==> src/rtl/centurion_io.sv <==
// Centurion I/O block: LED latch plus a memory-mapped 8N1 UART with a simple interrupt request.
module centurion_io #(
    parameter int unsigned CLKS_PER_BIT = 703,
    parameter logic [18:0] LED_ADDR     = 19'h0F110,
    parameter logic [18:0] MUX_BASE     = 19'h0F200
) (
    input  logic        clock,
    input  logic        resetn,
    input  logic [18:0] address,
    input  logic        write_en,
    input  logic        read_en,
    input  logic [7:0]  data_in,
    output logic [7:0]  data_out,
    output logic        selected,
    output logic [7:0]  leds,
    input  logic        rx_in,
    output logic        tx_out,
    output logic        int_reqn,
    output logic [3:0]  irq_number
);
    localparam int unsigned CNT_W = (CLKS_PER_BIT > 1) ? $clog2(CLKS_PER_BIT) : 1;
    localparam int unsigned HALF  = (CLKS_PER_BIT >= 2) ? CLKS_PER_BIT / 2 : 1;
    localparam logic [CNT_W-1:0] CNT_LAST = CNT_W'(CLKS_PER_BIT - 1);
    localparam logic [CNT_W-1:0] CNT_HALF = CNT_W'(HALF - 1);

    typedef enum logic [1:0] {ST_IDLE, ST_START, ST_DATA, ST_STOP} uart_state_t;

    // Address decode
    logic [18:0] w_off;
    logic        w_sel_led, w_sel_mux;
    logic        w_rd_status, w_rd_data, w_wr_data, w_wr_intctl, w_wr_vector;

    assign w_off       = address - MUX_BASE;
    assign w_sel_led   = (address == LED_ADDR);
    assign w_sel_mux   = (w_off < 19'd4);
    assign selected    = w_sel_led | w_sel_mux;
    assign w_rd_status = read_en  & w_sel_mux & (w_off[1:0] == 2'd0);
    assign w_rd_data   = read_en  & w_sel_mux & (w_off[1:0] == 2'd1);
    assign w_wr_data   = write_en & w_sel_mux & (w_off[1:0] == 2'd1);
    assign w_wr_intctl = write_en & w_sel_mux & (w_off[1:0] == 2'd2);
    assign w_wr_vector = write_en & w_sel_mux & (w_off[1:0] == 2'd3);

    // Control registers
    logic [7:0] r_leds;
    logic       r_rx_ie, r_tx_ie;
    logic [3:0] r_vector;

    // TX state
    uart_state_t      r_tx_state;
    logic [CNT_W-1:0] r_tx_cnt;
    logic [2:0]       r_tx_bit;
    logic [7:0]       r_tx_shift;
    logic             r_tx_out;
    logic             w_tx_ready;

    // RX state
    uart_state_t      r_rx_state;
    logic [CNT_W-1:0] r_rx_cnt;
    logic [2:0]       r_rx_bit;
    logic [7:0]       r_rx_shift;
    logic [7:0]       r_rx_buf;
    logic             r_rx_sync1, r_rx_sync2, r_rx_prev;
    logic             r_rx_ready, r_framing_err, r_overrun;

    assign w_tx_ready = (r_tx_state == ST_IDLE);

    // CPU-writable LED, interrupt enable and vector registers
    always_ff @(posedge clock or negedge resetn) begin
        if (!resetn) begin
            r_leds   <= 8'h00;
            r_rx_ie  <= 1'b0;
            r_tx_ie  <= 1'b0;
            r_vector <= 4'h0;
        end else begin
            if (write_en && w_sel_led) r_leds <= data_in;
            if (w_wr_intctl) begin
                r_rx_ie <= data_in[0];
                r_tx_ie <= data_in[1];
            end
            if (w_wr_vector) r_vector <= data_in[3:0];
        end
    end

    // TX FSM: shifts out start, eight data bits LSB first, then stop
    always_ff @(posedge clock or negedge resetn) begin
        if (!resetn) begin
            r_tx_state <= ST_IDLE;
            r_tx_cnt   <= '0;
            r_tx_bit   <= '0;
            r_tx_shift <= '0;
            r_tx_out   <= 1'b1;
        end else begin
            case (r_tx_state)
                ST_IDLE: begin
                    if (w_wr_data) begin
                        r_tx_shift <= data_in;
                        r_tx_out   <= 1'b0;
                        r_tx_cnt   <= '0;
                        r_tx_state <= ST_START;
                    end
                end
                ST_START: begin
                    if (r_tx_cnt == CNT_LAST) begin
                        r_tx_cnt   <= '0;
                        r_tx_bit   <= '0;
                        r_tx_out   <= r_tx_shift[0];
                        r_tx_shift <= {1'b1, r_tx_shift[7:1]};
                        r_tx_state <= ST_DATA;
                    end else begin
                        r_tx_cnt <= r_tx_cnt + CNT_W'(1);
                    end
                end
                ST_DATA: begin
                    if (r_tx_cnt == CNT_LAST) begin
                        r_tx_cnt <= '0;
                        if (r_tx_bit == 3'd7) begin
                            r_tx_out   <= 1'b1;
                            r_tx_state <= ST_STOP;
                        end else begin
                            r_tx_bit   <= r_tx_bit + 3'd1;
                            r_tx_out   <= r_tx_shift[0];
                            r_tx_shift <= {1'b1, r_tx_shift[7:1]};
                        end
                    end else begin
                        r_tx_cnt <= r_tx_cnt + CNT_W'(1);
                    end
                end
                ST_STOP: begin
                    if (r_tx_cnt == CNT_LAST) begin
                        r_tx_cnt   <= '0;
                        r_tx_state <= ST_IDLE;
                    end else begin
                        r_tx_cnt <= r_tx_cnt + CNT_W'(1);
                    end
                end
                default: r_tx_state <= ST_IDLE;
            endcase
        end
    end

    // RX synchronizer, mid-bit sampling FSM and status flags; new events override read-clears
    always_ff @(posedge clock or negedge resetn) begin
        if (!resetn) begin
            r_rx_sync1    <= 1'b1;
            r_rx_sync2    <= 1'b1;
            r_rx_prev     <= 1'b1;
            r_rx_state    <= ST_IDLE;
            r_rx_cnt      <= '0;
            r_rx_bit      <= '0;
            r_rx_shift    <= '0;
            r_rx_buf      <= '0;
            r_rx_ready    <= 1'b0;
            r_framing_err <= 1'b0;
            r_overrun     <= 1'b0;
        end else begin
            r_rx_sync1 <= rx_in;
            r_rx_sync2 <= r_rx_sync1;
            r_rx_prev  <= r_rx_sync2;
            if (w_rd_data) r_rx_ready <= 1'b0;
            if (w_rd_status) begin
                r_framing_err <= 1'b0;
                r_overrun     <= 1'b0;
            end
            case (r_rx_state)
                ST_IDLE: begin
                    if (r_rx_prev && !r_rx_sync2) begin
                        r_rx_cnt   <= '0;
                        r_rx_state <= ST_START;
                    end
                end
                ST_START: begin
                    if (r_rx_cnt == CNT_HALF) begin
                        r_rx_cnt <= '0;
                        r_rx_bit <= '0;
                        r_rx_state <= r_rx_sync2 ? ST_IDLE : ST_DATA;
                    end else begin
                        r_rx_cnt <= r_rx_cnt + CNT_W'(1);
                    end
                end
                ST_DATA: begin
                    if (r_rx_cnt == CNT_LAST) begin
                        r_rx_cnt   <= '0;
                        r_rx_shift <= {r_rx_sync2, r_rx_shift[7:1]};
                        if (r_rx_bit == 3'd7) r_rx_state <= ST_STOP;
                        else                  r_rx_bit   <= r_rx_bit + 3'd1;
                    end else begin
                        r_rx_cnt <= r_rx_cnt + CNT_W'(1);
                    end
                end
                ST_STOP: begin
                    if (r_rx_cnt == CNT_LAST) begin
                        r_rx_cnt   <= '0;
                        r_rx_state <= ST_IDLE;
                        if (r_rx_sync2) begin
                            r_rx_buf   <= r_rx_shift;
                            r_rx_ready <= 1'b1;
                            if (r_rx_ready && !w_rd_data) r_overrun <= 1'b1;
                        end else begin
                            r_framing_err <= 1'b1;
                        end
                    end else begin
                        r_rx_cnt <= r_rx_cnt + CNT_W'(1);
                    end
                end
                default: r_rx_state <= ST_IDLE;
            endcase
        end
    end

    // Read mux, combinational from address
    always_comb begin
        data_out = 8'h00;
        if (w_sel_led) begin
            data_out = r_leds;
        end else if (w_sel_mux) begin
            case (w_off[1:0])
                2'd0:    data_out = {4'b0000, r_overrun, r_framing_err, w_tx_ready, r_rx_ready};
                2'd1:    data_out = r_rx_buf;
                2'd2:    data_out = {6'b000000, r_tx_ie, r_rx_ie};
                default: data_out = {4'b0000, r_vector};
            endcase
        end
    end

    assign leds       = r_leds;
    assign tx_out     = r_tx_out;
    assign irq_number = r_vector;
    assign int_reqn   = ~((r_rx_ie & r_rx_ready) | (r_tx_ie & w_tx_ready));

endmodule

==> config.mk <==
export PLATFORM = asap7
export DESIGN_NAME = centurion_io
export DESIGN_NICKNAME = d
export VERILOG_FILES = /design/src/rtl/centurion_io.sv
export SDC_FILE = /design/constraint.sdc
export NUM_CORES = 1
export LEC_CHECK = 0
export BUFFER_PORTS_ARGS = -buffer_cell BUFx3_ASAP7_75t_R
export CAP_MARGIN = 25
export CORE_MARGIN = 1
export CORE_UTILIZATION = 35
export CORNER = BC
export CTS_BUF_LIST = BUFx4_ASAP7_75t_R BUFx8_ASAP7_75t_R
export CTS_CLUSTER_DIAMETER = 5
export CTS_CLUSTER_SIZE = 30
export DETAILED_ROUTE_END_ITERATION = 12
export GPL_TIMING_DRIVEN = 0
export SLEW_MARGIN = 15
export SYNTH_ARGS = -nofsm -noshare
export SYNTH_HDL_FRONTEND = slang
export SYNTH_SLANG_ARGS = --single-unit
export TNS_END_PERCENT = 1
==> constraint.sdc <==
# times in ps, capacitances in fF
create_clock -name clock -period 270 [get_ports clock]
set_clock_uncertainty 20 [all_clocks]
set_input_delay 13.5 -clock clock [delete_from_list [all_inputs] [get_ports clock]]
set_output_delay 13.5 -clock clock [all_outputs]
set_load 0.5 [all_outputs]
Yosys cells after proc, flatten, opt, wreduce, memory -nomap -nowiden
Cells that the tools add are included.
- bits in registers: 75
- bits of input ports: 32
- logic and storage cells: 140
- add/sub/neg operators: 5
- order comparisons: 1
- equal/unequal tests: 27
- multiplexer cells: 54
- bitwise operators: 12
- reductions and logical operators: 21
- operators with widths (cell ; number):
    10-bit 2-to-1 mux ; 5
    8-bit 2-to-1 mux ; 6
    8-bit case mux with 3 select lines ; 2
    10-bit case mux with 3 select lines ; 1
    2-bit != test, second input constant ; 12
    2-bit 2-to-1 mux ; 11
    10-bit by 1-bit adder with 10-bit output, second input constant ; 2
    10-bit equality test, second input constant ; 2
    10-bit case mux with 2 select lines ; 1
    19-bit by 16-bit equality test with 1-bit output, second input constant ; 1
    19-bit by 3-bit less-than comparator with 1-bit output, second input constant ; 1
    19-bit by 16-bit subtractor with 19-bit output, second input constant ; 1
    3-bit 2-to-1 mux ; 6
    1-bit 2-to-1 mux ; 17
    2-bit case mux with 4 select lines ; 2
    5-bit AND reduction ; 3
    2-bit equality test, second input constant ; 6
    3-bit case mux with 2 select lines ; 2
    4-bit AND reduction ; 3
    10-bit by 9-bit equality test with 1-bit output, second input constant ; 1
    1-bit AND ; 9
    3-bit by 1-bit adder with 3-bit output, second input constant ; 2
    2-bit by 1-bit equality test with 1-bit output, second input constant ; 3
    3-bit equality test, second input constant ; 2
    other kinds (12) ; 19

Logic depth before layout (Yosys ltp)
Gate-level depths: netlist of run 1.
- word-level depth: 10
- gate-level depth with buffers: 9
- mapped depth without buffers: 6

Worst setup path after synthesis of run 1
OpenSTA, ideal clock, no wires.
- path kind: reg-to-reg
- from: register r_rx_cnt[1]
- to: register r_rx_buf[4]
- setup time: 15.4 ps
- data arrival time: 202.8 ps
- data required time: 234.6 ps
- slack: 31.8 ps
- cell stages (with the launch flop): 8
- path buffers: 1
- cell sequence: DFFASRHQNx1 OR3x1 OR2x2 OR3x1 OR4x1 BUFx2 AND2x2 AOI21x1
- word-level cells in the longest chain between the ends: 2
- RTL lines (what ; line ; RTL):
    start, declared ; 58 ; logic [CNT_W-1:0] r_rx_cnt;
    start signal, assigned ; 177 ; r_rx_cnt <= r_rx_cnt + CNT_W'(1);
    start signal, assigned ; 187 ; r_rx_cnt <= r_rx_cnt + CNT_W'(1);
    start signal, assigned ; 202 ; r_rx_cnt <= r_rx_cnt + CNT_W'(1);
    10-bit equality test ; 191 ; if (r_rx_cnt == CNT_LAST) begin
    3-bit AND reduction (no line) ; - ;
    end signal, assigned ; 195 ; r_rx_buf <= r_rx_shift;
    end, declared ; 61 ; logic [7:0] r_rx_buf;
No other way between the ends.
A chain may end at the register's enable or synchronous reset.

Worst setup path in the final report of run 1
- from: register r_rx_cnt[1]
- to: register r_rx_buf[1]
The elaborated chain is that of the path after synthesis.

==> metrics.yaml, run 1 <==
status: "complete, no violations"
rsz0062_at_grt: "no"
stdcell_area_um2: 76.79
start_kind: "flip-flop"
synth-seq-cells: 75
syn_inst: 414
synth_top_area_share_pct: 47.58
cts_tree: "done"
final_hold_viol_count: 0
period_share_pct: 95.20
setup_tns_ps: 0
ctsHtreeMaxLevel: 3
synth_flop_cell: "DFFASRHQNx1"
placed_cell_area_um2: 70.83
fin_cells: 714
cts_sinks: 75
leakagePower_nw: 42.90
place.gp.congestion: 0.5641
dieArea_um2: 227.0
powerDensity_mw_per_mm2: 9907
die_w_um: 15.07
rr_worst_depth: 7
yosysWarnings: 1
place_ws_ps: 17.04
drtPass1Iterations: 3
wl_per_cell_um: 1.739
seqCellArea_um2: 28.43
drive_above_1_share_pct: 34.95
core_area_um2: 168.7
worstSetupPathType: "reg2reg"
holdWs_ps: 1.076
viasPerCell: 6.273
fin_nets: 645
finalPower_uw: 760.8
drt-total-wl_um: 1242
min_path_type: "in2async"
rr_endpoint: "r_rx_buf[1]$_DFFE_PN0P_"
grt_pass1_vias: 4318
clk_pin_slew_ps: 18
r2r_start: "r_rx_cnt[1]$_DFFE_PN0P_"
max_clock_freq_mhz: 3890
grt_first_pass_wirelength_um: 2071
ys_seq_area_share_pct: 47.58
syn_area_um2: 59.75
slowest_delay_ps: 51
multi_input_comb_area_um2: 27.92
grt_usage_pct: 7.013
cts.path.max_buffers: 2
vias: 4479
crit_family: "simple AND/OR/NAND/NOR gates"
slew_headroom_pct: 65.84
grt-ovfl-total: 0
rows: 48
antenna_cells: 0
cts_buffers: 9
crit_buf_inv: 1
io_buffers: 54
setup_ws_ps: 12.96
r2r_slack_ps: 13
peakVddDrop_mv: 3.317
yosys-top-cells-area: "DFFASRHQNx1 48%, NAND2x1 4.7%, AO21x1 4.2%"
drv_slew: 0
cts_setup_buffers: 0
crit_slowest_cell: "DFFASRHQNx1"
start_util_pct: 35.43
cts_root_buf: "BUFx4"
cp-end-kind: "flip-flop"
fin_util_pct: 45.53
synthArstFlopShare_pct: 100.0
num-fill-cells: 876
avgSynthCellArea_um2: 0.1443
drtIter0Drc: 99
antenna_left: 0
ys_types: 32
drc_errors: 0
dpl.hpwl_um: 908.6
cp_max_fo: 10
grt_max_degree: 45
ios: 55
die_h_um: 15.07
dpl.cell_count: 639
finalWorstPathRequiredPeriod_ps: 257.0
critical_path_required_ps: 283
setup_viol: 0
tightest_slew_ps: 109.3
cts-resized-gates: 0
insertion_delay_ps: 48
crit_arrival_ps: 270
cap_viol_max_count: 0
area_delta_synth_final_pct: 28.53
worstPathCellList: "OR3x1 > OR2x2 > OR3x1 > OR4x1 > BUFx2 > AND2x2 > AOI21x1"
critical-path-top-cell-by-count: "OR3x1"
synth_top_area_cell: "DFFASRHQNx1"
==> flip-flops by register name, indices dropped and copies added, names as in the netlist, 3 cells and up <==
signal,cells
irq_number,4
leds,8
r_rx_bit,3
r_rx_buf,8
r_rx_cnt,10
r_rx_shift,8
r_tx_bit,3
r_tx_cnt,10
r_tx_shift,8
==> Yosys cell counts (5+ instances only) <==
master / instances
AO32x1: 5
NOR2x1: 20
OA211x2: 6
AND3x1: 18
OR3x1: 22
DFFASRHQNx1: 75
AOI22x1: 10
OA21x2: 20
AO22x1: 5
OR2x2: 16
AND2x2: 24
OR4x1: 8
INVx1: 50
BUFx2: 10
OAI22x1: 7
AOI21x1: 20
OAI21x1: 12
AO21x1: 29
NAND2x1: 32
==> routing by layer <==
metal / GRT usage (%) / routed length [um] / share of wire (%)
M7: 0 / 0 / 0
M6: 0 / 0 / 0
M5: 2.047 / 43 / 3.5
M4: 2.453 / 86 / 6.9
M3: 14.57 / 634 / 51
M2: 15.09 / 477 / 38
==> repair_timing <==
item,CTS,global route
endpoints found under the hold margin,103,0
hold buffers,59,0
setup endpoints to repair,0,0
==> cell type report <==
type / count / area share [%]
plain buffers: 14 / 1.519
clock buffers: 12 / 1.785
clock inverters: 4 / 0.3797
inverters: 50 / 2.848
multi-input cells: 274 / 36.36
flip-flops and latches: 75 / 37.02
well taps: 96 / 3.645
tie cells: 75 / 4.272
repair buffers: 114 / 12.17
==> cells in the final DEF, fill, tap and decap left out, types with 2 or more instances in the layout <==
| master | Yosys | layout |
|---|---|---|
| AOI21x1 | 20 | 20 |
| XNOR2x2 | 2 | 2 |
| AND4x1 | 4 | 4 |
| AO21x1 | 29 | 29 |
| BUFx2 | 10 | 69 |
| NOR2x1 | 20 | 20 |
| NAND3x1 | 3 | 3 |
| AND2x2 | 24 | 24 |
| DFFASRHQNx1 | 75 | 75 |
| OR4x1 | 8 | 8 |
| NAND2x1 | 32 | 32 |
| AO32x1 | 5 | 5 |
| XOR2x2 | 3 | 3 |
| INVx1 | 50 | 50 |
| AOI22x1 | 10 | 10 |
| AO22x1 | 5 | 5 |
| OA21x2 | 20 | 20 |
| BUFx8 | 0 | 2 |
| OR5x1 | 4 | 4 |
| BUFx4 | 0 | 10 |
| OAI21x1 | 12 | 12 |
| OAI22x1 | 7 | 7 |
| AND3x1 | 18 | 18 |
| TIEHIx1 | 1 | 75 |
| BUFx3 | 2 | 56 |
| OR2x2 | 16 | 16 |
| OA211x2 | 6 | 6 |
| INVx2 | 0 | 2 |
| OR3x1 | 22 | 22 |
==> logic make-up after synthesis <==
family,synth area share (%)
buffers and inverters,5.612
and+or+nand+nor,22.96
DFF,47.58
other,0.07321
AOI/OAI and AO/OA,22.43
xor gates and xnor gates,1.342
==> worst max path at each step <==
stage | start | slack [ps] | cells past startpoint | endpoint
after global placement | address[18] | 18 | 7 | r_tx_shift[7]$_DFFE_PN0P_
after CTS | r_rx_cnt[1]$_DFFE_PN0P_ | 14 | 7 | r_rx_buf[2]$_DFFE_PN0P_
final | r_rx_cnt[1]$_DFFE_PN0P_ | 13 | 7 | r_rx_buf[1]$_DFFE_PN0P_
after detailed placement | address[18] | 17 | 7 | r_tx_shift[7]$_DFFE_PN0P_
after global routing | r_rx_cnt[1]$_DFFE_PN0P_ | 7 | 7 | r_rx_buf[1]$_DFFE_PN0P_
after floorplan | r_rx_cnt[1]$_DFFE_PN0P_ | 32 | 7 | r_rx_buf[4]$_DFFE_PN0P_
==> tightest hold or removal path: stages <==
cell     delay (ps)
BUFx2            10
BUFx2            11
BUFx2            12
BUFx3            11
BUFx2            15
BUFx16f          18
==> where the power goes <==
group,internal (mW),switching (mW),total [mW]
Sequential,0.313,0.0225,0.336
Clock,0.129,0.152,0.281
Combinational,0.0732,0.0710,0.144
Power figures use the tool's default switching activity.
==> run 2, diff against run 1 <==
CAP_MARGIN = not set   (was 25)
SETUP_SLACK_MARGIN = 20.0   (was not set)
==> metrics.yaml, run 2 (synthesized netlist as in run 1, its figures left out) <==
core_area_um2: 168.7  # unchanged
drive_above_1_share_pct: 35.84  # was 34.95%
drv_slew: 0  # unchanged
fin_nets: 652  # was 645
cts_tree: "done"  # unchanged
crit_arrival_ps: 260  # was 270 ps
placed_cell_area_um2: 70.51  # was 70.83 um^2
place_ws_ps: 17.00  # was 17.04 ps
grt_first_pass_wirelength_um: 2063  # was 2071 um
pwr-share-clk_pct: 37.0  # was 36.9%
cp_max_fo: 8  # was 10
cts.path.max_buffers: 2  # unchanged
wl_per_cell_um: 1.757  # was 1.739 um
pwr-share-seq_pct: 42.8  # was 44.1%
final_hold_viol_count: 0  # unchanged
antenna_cells: 0  # unchanged
m2_usage_pct: 15.20  # was 15.09%
status: "complete, no violations"  # unchanged
cp-end-kind: "flip-flop"  # unchanged
setup_ws_ps: 22.95  # was 12.96 ps
finalPower_uw: 781.3  # was 760.8 uW
cts_root_buf: "BUFx4"  # unchanged
largestRegisters: "r_rx_cnt (10), r_tx_cnt (10)"  # unchanged
ios: 55  # unchanged
critical-path-top-cell-by-count: "AOI22x1"  # was OR3x1
slowest_delay_ps: 51  # about the same
grt_usage_pct: 7.020  # was 7.013%
crit_slowest_cell: "DFFASRHQNx1"  # unchanged
viasPerCell: 6.350  # was 6.273
area_delta_synth_final_pct: 29.55  # was 28.53%
cts_sinks: 75  # unchanged
drtPass1Iterations: 3  # unchanged
drtIter0Drc: 120  # was 99
crit_family: "simple AND/OR/NAND/NOR gates"  # unchanged
fin_cells: 721  # was 714
dpl.cell_count: 638  # was 639
holdWs_ps: 1.012  # was 1.076 ps
peakVddDrop_mv: 3.347  # was 3.317 mV
vias: 4578  # was 4,479
swShare_pct: 31.98  # was 32.33%
clk_pin_slew_ps: 19  # was 18 ps
crit_buf_inv: 1  # unchanged
setup_tns_ps: 0  # unchanged
setup_viol: 0  # unchanged
drc_errors: 0  # unchanged
start_util_pct: 35.43  # unchanged
critical_path_required_ps: 283  # about the same
io_buffers: 54  # unchanged
stdcell_area_um2: 77.41  # was 76.79 um^2
place.gp.congestion: 0.5641  # unchanged
grt.busiest_layer: "M2"  # unchanged
dieArea_um2: 227.0  # unchanged
tightest_slew_ps: 179.3  # was 109.3 ps
max_clock_freq_mhz: 4048  # was 3890 MHz
grt_max_degree: 52  # was 45
ctsHtreeMaxLevel: 3  # unchanged
dpl.hpwl_um: 897  # was 908.6 um
slew_headroom_pct: 43.98  # was 65.84%
drt-total-wl_um: 1267  # was 1242 um
antenna_left: 0  # unchanged
worstSetupPathType: "reg2reg"  # unchanged
power.switching_uw: 249.8  # was 246.0 uW
leakagePower_nw: 44.21  # was 42.90 nW
use_m4_pct: 2.558  # was 2.453%
worstPathCellList: "OR3x1 > OR5x1 > NOR2x1 > AO32x1 > AOI22x1 > BUFx6f > AOI22x1"  # was OR3x1 > OR2x2 > OR3x1 > OR4x1 > BUFx2 > AND2x2 > AOI21x1
min_path_type: "in2reg"  # was in2async
cap_viol_max_count: 0  # unchanged
num-fill-cells: 883  # was 876
rows: 48  # unchanged
final_cell_mix: "75 x DFFASRHQNx1, 75 x TIEHIx1, 66 x BUFx3, 66 x BUFx2, 50 x INVx1"  # was 75 x DFFASRHQNx1, 75 x TIEHIx1, 69 x BUFx2, 56 x BUFx3, 50 x INVx1
period_share_pct: 91.50  # was 95.20%
cts_buffers: 9  # unchanged
die_w_um: 15.07  # unchanged
combPwrFrac_pct: 20.3  # was 19.0%
finalWorstPathRequiredPeriod_ps: 247.1  # was 257.0 ps
power.internal_uw: 531.4  # was 514.8 uW
grtUsagem3_pct: 14.43  # was 14.57%
powerDensity_mw_per_mm2: 10090  # was 9907 mW/mm^2
grt-ovfl-total: 0  # unchanged
die_h_um: 15.07  # unchanged
start_kind: "flip-flop"  # unchanged
fin_util_pct: 45.89  # was 45.53%
rsz0062_at_grt: "yes"  # was no
insertion_delay_ps: 49  # was 48 ps
grt_pass1_vias: 4287  # was 4,318
## run 2: changes by cell type in the layout (fill, tap and decap cells not counted)
cell	previous run	this run
BUFx4	10	9
OR3x1	22	21
INVx4	0	1
OR3x2	0	1
AND2x2	24	23
BUFx16f	1	0
BUFx3	56	66
INVx5	1	0
BUFx6f	1	2
BUFx2	69	66
AND2x4	0	1
BUFx8	2	3
## run 2: path summary, 6_finish.rpt
| path | startpoint | endpoint | slack [ps] | depth (start not counted) |
|---|---|---|---|---|
| max in group asynchronous | resetn | r_tx_shift[3]$_DFFE_PN0P_ | 169 | 5 |
| worst min register to register | r_rx_sync1$_DFF_PN1_ | r_rx_sync2$_DFF_PN1_ | 12 | 1 |
| worst min-delay path | data_in[0] | r_rx_ie$_DFFE_PN0P_ | 1 | 5 |
| worst max-delay path | r_tx_cnt[7]$_DFFE_PN0P_ | r_tx_shift[7]$_DFFE_PN0P_ | 23 | 7 |
| min in group asynchronous | resetn | r_tx_shift[7]$_DFFE_PN0P_ | 6 | 5 |
| worst max register to register | r_tx_cnt[7]$_DFFE_PN0P_ | r_tx_shift[7]$_DFFE_PN0P_ | 23 | 7 |
## run 2: routing by layer
layer,wire (um),share of wire [%]
M3,641,51
M2,487,38
M4,97,7.7
M5,41,3.2
M7,0,0
M6,0,0
## run 2: power by group through the flow
stage / clock network [mW] / logic [mW] / registers (mW)
after floorplan: 0 / 0.0953 / 0.341
after global placement: 0 / 0.126 / 0.345
after detailed placement: 0 / 0.128 / 0.345
after CTS: 0.292 / 0.148 / 0.335
after global routing: 0.305 / 0.167 / 0.335
final: 0.289 / 0.158 / 0.334
## run 2: cell type report
class                           count  area, um^2  share of cell area [%]
Buffer                             14       1.181                   1.526
Clock buffer                       12       1.443                   1.865
Clock inverter                      4      0.2770                  0.3579
Inverter                           50       2.187                   2.825
Multi-Input combinational cell    274       27.99                   36.17
Sequential cell                    75       28.43                   36.73
Tap cell                           96       2.799                   3.617
Tie cell                           75       3.281                   4.238
Timing Repair Buffer              121       9.812                   12.68
## run 2: repair_timing
action / 4_1_cts / 5_1_grt
endpoints found under the hold margin: 100 / 1
gates resized for setup: 1 / 2
setup buffers: 2 / 8
hold buffers: 56 / 1
pin swaps: 1 / 2
setup endpoints to repair: 17 / 19
cloned: 0 / 0
## run 2: worst min-delay path, stage by stage
cell and delay [ps]:
BUFx2 10, BUFx2 12, BUFx3 11, BUFx2 17
OA21x2 18
==> run 3, diff against run 2 <==
clock period = 310 ps   (was 270 ps; I/O delays follow)
==> metrics.yaml, run 3 (synthesized netlist as in run 1, its figures left out) <==
drtPass1Iterations: 3  # unchanged
r2r_start: "r_rx_cnt[1]$_DFFE_PN0P_"  # was r_tx_cnt[7]$_DFFE_PN0P_
period_share_pct: 83.05  # was 91.50%
cts-resized-gates: 0  # was 1
crit_arrival_ps: 271  # was 260 ps
cts_sinks: 75  # unchanged
ios: 55  # unchanged
grt_usage_pct: 7.033  # was 7.020%
tightest_slew_ps: 152.6  # was 179.3 ps
leakagePower_nw: 42.20  # was 44.21 nW
dieArea_um2: 227.0  # unchanged
cts.path.max_buffers: 2  # unchanged
grt_max_degree: 56  # was 52
stdcell_area_um2: 75.95  # was 77.41 um^2
antenna_cells: 0  # unchanged
cts_tree: "done"  # unchanged
worstSetupPathType: "reg2reg"  # unchanged
viasPerCell: 6.335  # was 6.350
final_hold_viol_count: 0  # unchanged
rr_worst_depth: 7  # unchanged
wl_per_cell_um: 1.777  # was 1.757 um
finalWorstPathRequiredPeriod_ps: 257.5  # was 247.1 ps
rows: 48  # unchanged
drt-total-wl_um: 1253  # was 1267 um
crit_family: "simple AND/OR/NAND/NOR gates"  # unchanged
cts_setup_buffers: 0  # was 2
antenna_left: 0  # unchanged
place.gp.congestion: 0.5641  # unchanged
critical_path_required_ps: 324  # was 283 ps
fin_nets: 636  # was 652
status: "complete, no violations"  # unchanged
cts_buffers: 9  # unchanged
cp-end-kind: "flip-flop"  # unchanged
max_clock_freq_mhz: 3884  # was 4048 MHz
setup_ws_ps: 52.55  # was 22.95 ps
min_path_type: "in2reg"  # unchanged
insertion_delay_ps: 49  # about the same
peakVddDrop_mv: 2.894  # was 3.347 mV
cts_root_buf: "BUFx4"  # unchanged
r2r_slack_ps: 53  # was 23 ps
ctsHoldBuffers: 51  # was 56
critical-path-top-cell-by-count: "OR3x1"  # was AOI22x1
cp-endpoint: "r_rx_buf[1]$_DFFE_PN0P_"  # was r_tx_shift[7]$_DFFE_PN0P_
crit_buf_inv: 1  # unchanged
place_ws_ps: 55.00  # was 17.00 ps
grt_first_pass_wirelength_um: 2067  # was 2063 um
worstPathCellList: "OR3x1 > OR2x2 > OR3x1 > OR4x1 > BUFx2 > AND2x2 > AOI21x1"  # was OR3x1 > OR5x1 > NOR2x1 > AO32x1 > AOI22x1 > BUFx6f > AOI22x1
drive_above_1_share_pct: 33.99  # was 35.84%
setup_viol: 0  # unchanged
grt_pass1_vias: 4279  # was 4,287
rsz0062_at_grt: "no"  # was yes
slew_headroom_pct: 52.31  # was 43.98%
die_w_um: 15.07  # unchanged
final_cell_mix: "75 x DFFASRHQNx1, 75 x TIEHIx1, 61 x BUFx2, 56 x BUFx3, 50 x INVx1"  # was 75 x DFFASRHQNx1, 75 x TIEHIx1, 66 x BUFx3, 66 x BUFx2, 50 x INVx1
fin_util_pct: 45.03  # was 45.89%
placed_cell_area_um2: 70.51  # unchanged
critPathLaunch: "r_rx_cnt[1]$_DFFE_PN0P_"  # was r_tx_cnt[7]$_DFFE_PN0P_
ctsHtreeMaxLevel: 3  # unchanged
crit_slowest_cell: "DFFASRHQNx1"  # unchanged
start_kind: "flip-flop"  # unchanged
start_util_pct: 35.43  # unchanged
core_area_um2: 168.7  # unchanged
clk_pin_slew_ps: 18  # was 19 ps
powerDensity_mw_per_mm2: 8775  # was 10,090 mW/mm^2
drtIter0Drc: 136  # was 120
largestRegisters: "r_rx_cnt (10), r_tx_cnt (10)"  # unchanged
die_h_um: 15.07  # unchanged
setup_tns_ps: 0  # unchanged
cap_viol_max_count: 0  # unchanged
finalPower_uw: 666.5  # was 781.3 uW
vias: 4466  # was 4,578
drv_slew: 0  # unchanged
io_buffers: 54  # unchanged
rr_endpoint: "r_rx_buf[1]$_DFFE_PN0P_"  # was r_tx_shift[7]$_DFFE_PN0P_
cp_max_fo: 10  # was 8
slowest_delay_ps: 51  # about the same
grt-ovfl-total: 0  # unchanged
dpl.hpwl_um: 897  # unchanged
area_delta_synth_final_pct: 27.11  # was 29.55%
worstSetupPathDepth: 7  # unchanged
drc_errors: 0  # unchanged
-- run 3: changes by cell type in the layout (fill, tap and decap cells not counted), sizes merged --
cell,change
BUF,-16
-- run 3: how the worst min path moves through the flow --
stage          slack (ps)  startpoint                    to  cells past startpoint
2_1_floorplan         -30      resetn   r_rx_prev$_DFF_PN1_                      0
3_3_place_gp           -4       rx_in  r_rx_sync1$_DFF_PN1_                      1
3_5_place_dp           -4       rx_in  r_rx_sync1$_DFF_PN1_                      1
4_1_cts                 2       rx_in  r_rx_sync1$_DFF_PN1_                      6
5_1_grt               0.7       rx_in  r_rx_sync1$_DFF_PN1_                      6
6_report                3  data_in[0]   r_rx_ie$_DFFE_PN0P_                      5
-- run 3: metrics by stage --
step                      instances  hold WS (ps)
final                           705         2.854
after global routing            705        0.7332
after CTS                       705         1.716
after detailed placement        638        -4.243
after global placement          638        -4.191
after floorplan                 488        -30.29
-- run 3: layer usage --
layer	wire [um]	track usage (%)	part of all wire (%)
M4	94	2.558	7.5
M5	41	2.047	3.3
M2	480	15.25	38
M6	0	0	0
M7	0	0	0
M3	637	14.45	51
-- run 3: final cells by class --
class	count	area (um^2)
repair buffers	105	8.442
clock inverters	4	0.2770
inverters	50	2.187
clock buffers	12	1.443
multi-input cells	274	27.92
fillers	892	92.71
tie cells	75	3.281
well taps	96	2.799
flip-flops and latches	75	28.43
plain buffers	14	1.166
-- run 3: report_power, final --
group / switching [mW] / internal, mW / total (mW)
Combinational: 0.0613 / 0.0610 / 0.122
Clock: 0.133 / 0.118 / 0.251
Sequential: 0.0199 / 0.273 / 0.293
-- run 3: worst register-to-register path: stages (launching register included) --
cell and delay [ps]:
DFFASRHQNx1 51, OR3x1 32, OR2x2 22, OR3x1 34, OR4x1 31, BUFx2 24
AND2x2 22, AOI21x1 8
